### src/rtl/branch_predictor_tournament_if.sv
// Decode-request / EX-resolve bundle between the pipeline and the tournament predictor.
interface branch_predictor_tournament_if #(
  parameter int unsigned ADDR_WIDTH   = 16,
  parameter int unsigned HISTORY_BITS = 8
);
  logic                    i_req_valid;
  logic                    i_req_stall;
  logic [ADDR_WIDTH-1:0]   i_req_pc;
  logic                    o_prediction;
  logic                    o_prediction_gshare;
  logic                    o_prediction_2bit;
  logic [HISTORY_BITS-1:0] o_ghistory;
  logic                    i_res_valid;
  logic [ADDR_WIDTH-1:0]   i_res_pc;
  logic                    i_res_outcome;
  logic                    i_res_prediction;
  logic                    i_res_prediction_gshare;
  logic                    i_res_prediction_2bit;
  logic [HISTORY_BITS-1:0] i_res_ghistory;
  logic                    o_mispredict;

  modport master (
    output i_req_valid, i_req_stall, i_req_pc,
    output i_res_valid, i_res_pc, i_res_outcome, i_res_prediction,
    output i_res_prediction_gshare, i_res_prediction_2bit, i_res_ghistory,
    input  o_prediction, o_prediction_gshare, o_prediction_2bit, o_ghistory, o_mispredict
  );

  modport slave (
    input  i_req_valid, i_req_stall, i_req_pc,
    input  i_res_valid, i_res_pc, i_res_outcome, i_res_prediction,
    input  i_res_prediction_gshare, i_res_prediction_2bit, i_res_ghistory,
    output o_prediction, o_prediction_gshare, o_prediction_2bit, o_ghistory, o_mispredict
  );
endinterface

### src/rtl/branch_predictor_tournament.sv
// Tournament (gshare + bimodal) branch direction predictor with speculative GHR repair.
// Define BP_TOURNAMENT_EN to include the chooser table; otherwise gshare alone decides.
module branch_predictor_tournament #(
  parameter int unsigned ADDR_WIDTH   = 16,
  parameter int unsigned INDEX_BITS   = 8,
  parameter int unsigned HISTORY_BITS = 8
) (
  input  logic                         clk,
  input  logic                         rst,
  branch_predictor_tournament_if.slave bp
);
  localparam int unsigned ENTRIES = 1 << INDEX_BITS;
  localparam logic [1:0]  CNT_WEAK_NT = 2'b01;
  localparam logic [1:0]  CNT_WEAK_T  = 2'b10;

  function automatic logic [1:0] sat_step(input logic [1:0] cnt, input logic up);
    if (up) return (cnt == 2'b11) ? cnt : cnt + 2'd1;
    else    return (cnt == 2'b00) ? cnt : cnt - 2'd1;
  endfunction

  logic [1:0]              bim_q [ENTRIES];
  logic [1:0]              bim_d [ENTRIES];
  logic [1:0]              gsh_q [ENTRIES];
  logic [1:0]              gsh_d [ENTRIES];
`ifdef BP_TOURNAMENT_EN
  logic [1:0]              cho_q [ENTRIES];
  logic [1:0]              cho_d [ENTRIES];
`endif
  logic [HISTORY_BITS-1:0] ghr_q, ghr_d;
  logic                    mispredict_q, mispredict_d;

  logic [INDEX_BITS-1:0]   req_idx, req_gidx, res_idx, res_gidx;
  logic                    pred_gshare, pred_2bit, pred_final;
  logic                    res_mispredict, fire;

  assign req_idx  = bp.i_req_pc[INDEX_BITS+1:2];
  assign req_gidx = req_idx ^ INDEX_BITS'(ghr_q);
  assign res_idx  = bp.i_res_pc[INDEX_BITS+1:2];
  assign res_gidx = res_idx ^ INDEX_BITS'(bp.i_res_ghistory);

  assign pred_gshare = gsh_q[req_gidx][1];
  assign pred_2bit   = bim_q[req_idx][1];
`ifdef BP_TOURNAMENT_EN
  assign pred_final  = cho_q[req_idx][1] ? pred_gshare : pred_2bit;
`else
  assign pred_final  = pred_gshare;
`endif

  assign res_mispredict = bp.i_res_valid & (bp.i_res_prediction != bp.i_res_outcome);
  assign fire           = bp.i_req_valid & ~bp.i_req_stall & ~res_mispredict;

  assign bp.o_prediction        = pred_final;
  assign bp.o_prediction_gshare = pred_gshare;
  assign bp.o_prediction_2bit   = pred_2bit;
  assign bp.o_ghistory          = ghr_q;
  assign bp.o_mispredict        = mispredict_q;

  // Table training and GHR update; a resolve-side repair beats a same-cycle fire.
  always_comb begin
    bim_d        = bim_q;
    gsh_d        = gsh_q;
`ifdef BP_TOURNAMENT_EN
    cho_d        = cho_q;
`endif
    ghr_d        = ghr_q;
    mispredict_d = res_mispredict;

    if (bp.i_res_valid) begin
      bim_d[res_idx]  = sat_step(bim_q[res_idx], bp.i_res_outcome);
      gsh_d[res_gidx] = sat_step(gsh_q[res_gidx], bp.i_res_outcome);
`ifdef BP_TOURNAMENT_EN
      if (bp.i_res_prediction_gshare != bp.i_res_prediction_2bit)
        cho_d[res_idx] = sat_step(cho_q[res_idx],
                                  bp.i_res_prediction_gshare == bp.i_res_outcome);
`endif
    end

    if (res_mispredict)
      ghr_d = {bp.i_res_ghistory[HISTORY_BITS-2:0], bp.i_res_outcome};
    else if (fire)
      ghr_d = {ghr_q[HISTORY_BITS-2:0], pred_final};
  end

  always_ff @(posedge clk) begin
    if (rst) begin
      for (int unsigned i = 0; i < ENTRIES; i++) begin
        bim_q[i] <= CNT_WEAK_NT;
        gsh_q[i] <= CNT_WEAK_NT;
`ifdef BP_TOURNAMENT_EN
        cho_q[i] <= CNT_WEAK_T;
`endif
      end
      ghr_q        <= '0;
      mispredict_q <= 1'b0;
    end else begin
      bim_q        <= bim_d;
      gsh_q        <= gsh_d;
`ifdef BP_TOURNAMENT_EN
      cho_q        <= cho_d;
`endif
      ghr_q        <= ghr_d;
      mispredict_q <= mispredict_d;
    end
  end

  // PC bits outside the index window (and carried component bits without a chooser) are not needed.
  logic unused_bits;
`ifdef BP_TOURNAMENT_EN
  assign unused_bits = ^{bp.i_req_pc[1:0], bp.i_req_pc[ADDR_WIDTH-1:INDEX_BITS+2],
                         bp.i_res_pc[1:0], bp.i_res_pc[ADDR_WIDTH-1:INDEX_BITS+2]};
`else
  assign unused_bits = ^{bp.i_req_pc[1:0], bp.i_req_pc[ADDR_WIDTH-1:INDEX_BITS+2],
                         bp.i_res_pc[1:0], bp.i_res_pc[ADDR_WIDTH-1:INDEX_BITS+2],
                         bp.i_res_prediction_gshare, bp.i_res_prediction_2bit,
                         CNT_WEAK_T};
`endif
endmodule

### src/flat_wrapper.sv
// flat-port wrapper written by rule: the top's interface ports become plain ports
module branch_predictor_tournament_flat 
#(
  parameter int unsigned ADDR_WIDTH   = 16,
  parameter int unsigned INDEX_BITS   = 8,
  parameter int unsigned HISTORY_BITS = 8
)
  (clk, rst, bp_i_req_valid, bp_i_req_stall, bp_i_req_pc, bp_i_res_valid, bp_i_res_pc, bp_i_res_outcome, bp_i_res_prediction, bp_i_res_prediction_gshare, bp_i_res_prediction_2bit, bp_i_res_ghistory, bp_o_prediction, bp_o_prediction_gshare, bp_o_prediction_2bit, bp_o_ghistory, bp_o_mispredict);
  branch_predictor_tournament_if #(.ADDR_WIDTH(ADDR_WIDTH), .HISTORY_BITS(HISTORY_BITS)) bp_i ();
  input  logic clk;
  input  logic rst;
  input wire logic [$bits(bp_i.i_req_valid)-1:0] bp_i_req_valid;
  input wire logic [$bits(bp_i.i_req_stall)-1:0] bp_i_req_stall;
  input wire logic [$bits(bp_i.i_req_pc)-1:0] bp_i_req_pc;
  input wire logic [$bits(bp_i.i_res_valid)-1:0] bp_i_res_valid;
  input wire logic [$bits(bp_i.i_res_pc)-1:0] bp_i_res_pc;
  input wire logic [$bits(bp_i.i_res_outcome)-1:0] bp_i_res_outcome;
  input wire logic [$bits(bp_i.i_res_prediction)-1:0] bp_i_res_prediction;
  input wire logic [$bits(bp_i.i_res_prediction_gshare)-1:0] bp_i_res_prediction_gshare;
  input wire logic [$bits(bp_i.i_res_prediction_2bit)-1:0] bp_i_res_prediction_2bit;
  input wire logic [$bits(bp_i.i_res_ghistory)-1:0] bp_i_res_ghistory;
  output wire logic [$bits(bp_i.o_prediction)-1:0] bp_o_prediction;
  output wire logic [$bits(bp_i.o_prediction_gshare)-1:0] bp_o_prediction_gshare;
  output wire logic [$bits(bp_i.o_prediction_2bit)-1:0] bp_o_prediction_2bit;
  output wire logic [$bits(bp_i.o_ghistory)-1:0] bp_o_ghistory;
  output wire logic [$bits(bp_i.o_mispredict)-1:0] bp_o_mispredict;
  assign bp_i.i_req_valid = bp_i_req_valid;
  assign bp_i.i_req_stall = bp_i_req_stall;
  assign bp_i.i_req_pc = bp_i_req_pc;
  assign bp_i.i_res_valid = bp_i_res_valid;
  assign bp_i.i_res_pc = bp_i_res_pc;
  assign bp_i.i_res_outcome = bp_i_res_outcome;
  assign bp_i.i_res_prediction = bp_i_res_prediction;
  assign bp_i.i_res_prediction_gshare = bp_i_res_prediction_gshare;
  assign bp_i.i_res_prediction_2bit = bp_i_res_prediction_2bit;
  assign bp_i.i_res_ghistory = bp_i_res_ghistory;
  assign bp_o_prediction = bp_i.o_prediction;
  assign bp_o_prediction_gshare = bp_i.o_prediction_gshare;
  assign bp_o_prediction_2bit = bp_i.o_prediction_2bit;
  assign bp_o_ghistory = bp_i.o_ghistory;
  assign bp_o_mispredict = bp_i.o_mispredict;
  branch_predictor_tournament #(.ADDR_WIDTH(ADDR_WIDTH), .INDEX_BITS(INDEX_BITS), .HISTORY_BITS(HISTORY_BITS)) u_core (.clk(clk), .rst(rst), .bp(bp_i));
endmodule
### config.mk
export PLATFORM = ihp-sg13g2
export DESIGN_NAME = branch_predictor_tournament_flat
export DESIGN_NICKNAME = d
export VERILOG_FILES = /design/src/rtl/branch_predictor_tournament_if.sv /design/src/rtl/branch_predictor_tournament.sv /design/src/flat_wrapper.sv
export SDC_FILE = /design/constraint.sdc
export NUM_CORES = 2
export LEC_CHECK = 0
export BUFFER_PORTS_ARGS = -buffer_cell sg13g2_buf_2
export CAP_MARGIN = 5
export CORE_MARGIN = 24
export CORE_UTILIZATION = 55
export CTS_CLUSTER_SIZE = 6
export DETAILED_ROUTE_END_ITERATION = 10
export PLACE_DENSITY = 0.77
export SYNTH_ARGS = -nofsm -noshare
export SYNTH_HDL_FRONTEND = slang
export SYNTH_SLANG_ARGS = --single-unit
### constraint.sdc
create_clock -name clk -period 3.3 [get_ports clk]
set_input_delay 0.66 -clock clk [delete_from_list [all_inputs] [get_ports clk]]
set_output_delay 0.66 -clock clk [all_outputs]
set_load 0.01 [all_outputs]
==> results.ini <==
[status]
outcome=finished, violations left
violations=max-fanout violations

[power_and_ir_drop]
vdd_drop_max_v=0.00660
power_frac_comb_pct=10.9
pwr-share-clk_pct=42.7
intPower_w=0.0283
netSwitchingPower_w=0.00650
swShare_pct=18.7
seq_power_share_pct=46.5
p_leak_nw=4970
powerDensity_nw_per_um2=273

[critical_path]
crit_type=primary input to output port
cp_max_fo=8
start_kind=primary input
required_ns=2.64
rr_startpoint=u_core.bim_q[85]
startpoint=bp_i_req_pc[4]
worstPathArrival_ns=2.58
reg2reg_to=u_core.bim_q[13]
reg2regPathDepth=11
critPathCapture=bp_o_prediction_2bit
r2r_setup_slack_ns=0.84
cp-end-kind=output port

[sta]
fin_setup_tns_ns=0
fin_crit_sh_pct=98.2
period_minus_slack_ns=3.24
hold_viol=0
relSlewSlack_pct=72.7
fin_ws_ns=0.0593
timing.fmax_ghz=0.309
rsz0062_at_grt=false
whs_ns=0.300
drv_fanout=1
setup-violations-final=0
tightest_slew_ns=0.684
fin_worst_skew_ns=0.0194
slew_violations=0

[cts]
insertion_delay_ns=0.43
clk_pin_slew_ns=0.02
cts_sinks=1033
cts_buffer_depth=4
hold_buffers=0
htree_levels=5
cts_tree=done
cts_root_buf=buf_16
cts_buffers=222

[logic_synthesis]
ys_ff_latch=1033
syn_area_per_cell_um2=19.3
synth_cell_type_count=37
synth_xor_area_share_pct=0.369
synth_mux_area_share_pct=16.5
synth_area_um2=106000
synth_comb_area_leader=multiplexers
synth_flop_cell=dfrbpq_1
yosysSeqAreaShare_pct=47.6
yosysWarnings=1
synth_simple_gate_area_share_pct=13.9
yosys.area.top_type_share_pct=47.6
ys_top_cells_by_area=dfrbpq_1 48%, mux4_1 15%, o21ai_1 7.5%, a21oi_1 5.3%, nand3_1 4.5%
synth_top_area_cell=dfrbpq_1
synth_compound_area_share_pct=13.7
syn-instance-count=5513

[die]
fp.dieW_um=488
die_h_um=488
rows=115
initial_core_util_pct=55.7
dieArea_um2=238000
tapCellCount=0
io_pins=61
core-area_um2=191000

[cells_and_area]
nFillCells=8309
multi_input_area_um2=47400
finalInstanceArea_um2=127000
synthToLayoutAreaGrowth_pct=19.8
drive_gt1_share_pct=10.4
layout.nets=7183
fin_util_pct=66.7
regArea_um2=50600

[routing]
drc=0
wl_mm=270
vias=51900
firstDrtPassIters=5
ant_nets=0
wl_per_cell_um=37.8
via_per_inst=7.25
drt_iter0_markers=4678

[placement]
placed_cell_area_um2=117000
hpwl_mm=200
gp_congestion=0.525
io_buffers=42
post-place-ws_ns=-0.0892

[global_routing]
antenna_found_initial=1
grt_usage_pct=14.3
grt_pass1_wl_mm=395
grt_overflow=0
grt_max_degree=17
grt_pass1_vias=49500

[run]
max_cap_viol_count=0

[worst_hold_path]
hold_class=flip-flop to flip-flop
hp-start=u_core.gsh_q[471]

worst min path at each step:
| stage | end | slack [ns] | cells after the start |
|---|---|---|---|
| 4_1_cts | u_core.bim_q[263] | 0.30 | 2 |
| 3_3_place_gp | u_core.bim_q[331] | 0.28 | 2 |
| 2_1_floorplan | u_core.bim_q[13] | 0.27 | 2 |
| 6_report | u_core.gsh_q[471] | 0.30 | 2 |
| 5_1_grt | u_core.gsh_q[425] | 0.31 | 2 |
| 3_5_place_dp | u_core.bim_q[263] | 0.29 | 2 |
cell families (layout without fill, tap and decap cells):
| group | after synthesis | in the layout |
|---|---|---|
| compound gates | 1590 | 1590 |
| xor+xnor | 27 | 27 |
| buf+inv | 672 | 1274 |
| flops | 1033 | 1033 |
| mux | 494 | 494 |
| other cells | 1 | 1034 |
| simple gates | 1696 | 1696 |
state kept, by name, summed over array words and instances, names as in the netlist:
name,cells
u_core.bp.o_mispredict,1
u_core.bp.o_ghistory,8
u_core.gsh_q,512
u_core.bim_q,512
Yosys cell counts, types with 24 or more instances:
library cell and count:
buf_8 77, mux4_1 430, buf_2 100, buf_16 36, a21oi_1 626, nor4_2 37, buf_4 92, nor4_1 24
o21ai_1 884, nor2_1 300, dfrbpq_1 1033, nand3_1 523, buf_1 356, mux2_1 64, nand2_1 439, a22oi_1 64
nor3_1 266
cells in the final DEF, fill, tap and decap left out, drive strengths merged, types with 9 or more instances in the layout:
| cell | netlist | layout |
|---|---|---|
| a21oi | 626 | 626 |
| a22oi | 64 | 64 |
| and2 | 10 | 10 |
| buf | 661 | 1261 |
| dfrbpq | 1033 | 1033 |
| inv | 11 | 13 |
| mux2 | 64 | 64 |
| mux4 | 430 | 430 |
| nand2 | 440 | 440 |
| nand2b | 21 | 21 |
| nand3 | 523 | 523 |
| nor2 | 302 | 302 |
| nor2b | 9 | 9 |
| nor3 | 286 | 286 |
| nor4 | 61 | 61 |
| o21ai | 884 | 884 |
| or2 | 21 | 21 |
| tiehi | 1 | 1033 |
| xnor2 | 11 | 11 |
| xor2 | 16 | 16 |
routing by layer:
metal	global-route usage, %	routed length, um	vias to the layer above
Metal5	0.0742	1170	-
Metal4	2.24	28500	107
Metal1	-	-	23800
Metal3	21.8	114000	3425
Metal2	34.5	127000	24500
timing repair:
item                       CTS  global route
setup buffers                0             6
pin swaps                    1             8
gates resized for setup      4            14
gates cloned                 0             0
setup endpoints to repair    3             2
critical path: stages:
cell	delay [ns]
buf_2	0.12
buf_8	0.13
buf_1	0.13
buf_2	0.21
buf_1	0.19
mux4_1	0.18
mux4_1	0.21
mux4_1	0.20
mux2_1	0.17
nor2_1	0.15
a21oi_1	0.11
buf_2	0.13
final cells by class:
class,count,share of cell area (%)
tie,1033,5.88
antenna,1,0.00427
timing repair buffer,1026,8.77
clock inverter,2,0.0128
clock buffer,235,8.37
inverter,11,0.0513
sequential,1033,39.7
multi-input combinational,3807,37.2
metrics by stage:
stage               cells  total power [W]
floorplan            6545           0.0191
global placement     6898           0.0198
detailed placement   6904           0.0199
CTS                  7141           0.0346
global route         7147           0.0354
finish               7148           0.0348
power groups by stage:
stage | registers [W] | logic (W) | clock network [W]
after floorplan | 0.0163 | 0.00287 | 0
final | 0.0162 | 0.00378 | 0.0148
after global placement | 0.0163 | 0.00358 | 0
after CTS | 0.0162 | 0.00365 | 0.0148
after global routing | 0.0162 | 0.00393 | 0.0153
after detailed placement | 0.0163 | 0.00362 | 0
Note: power is estimated with default switching activity, not from simulation.
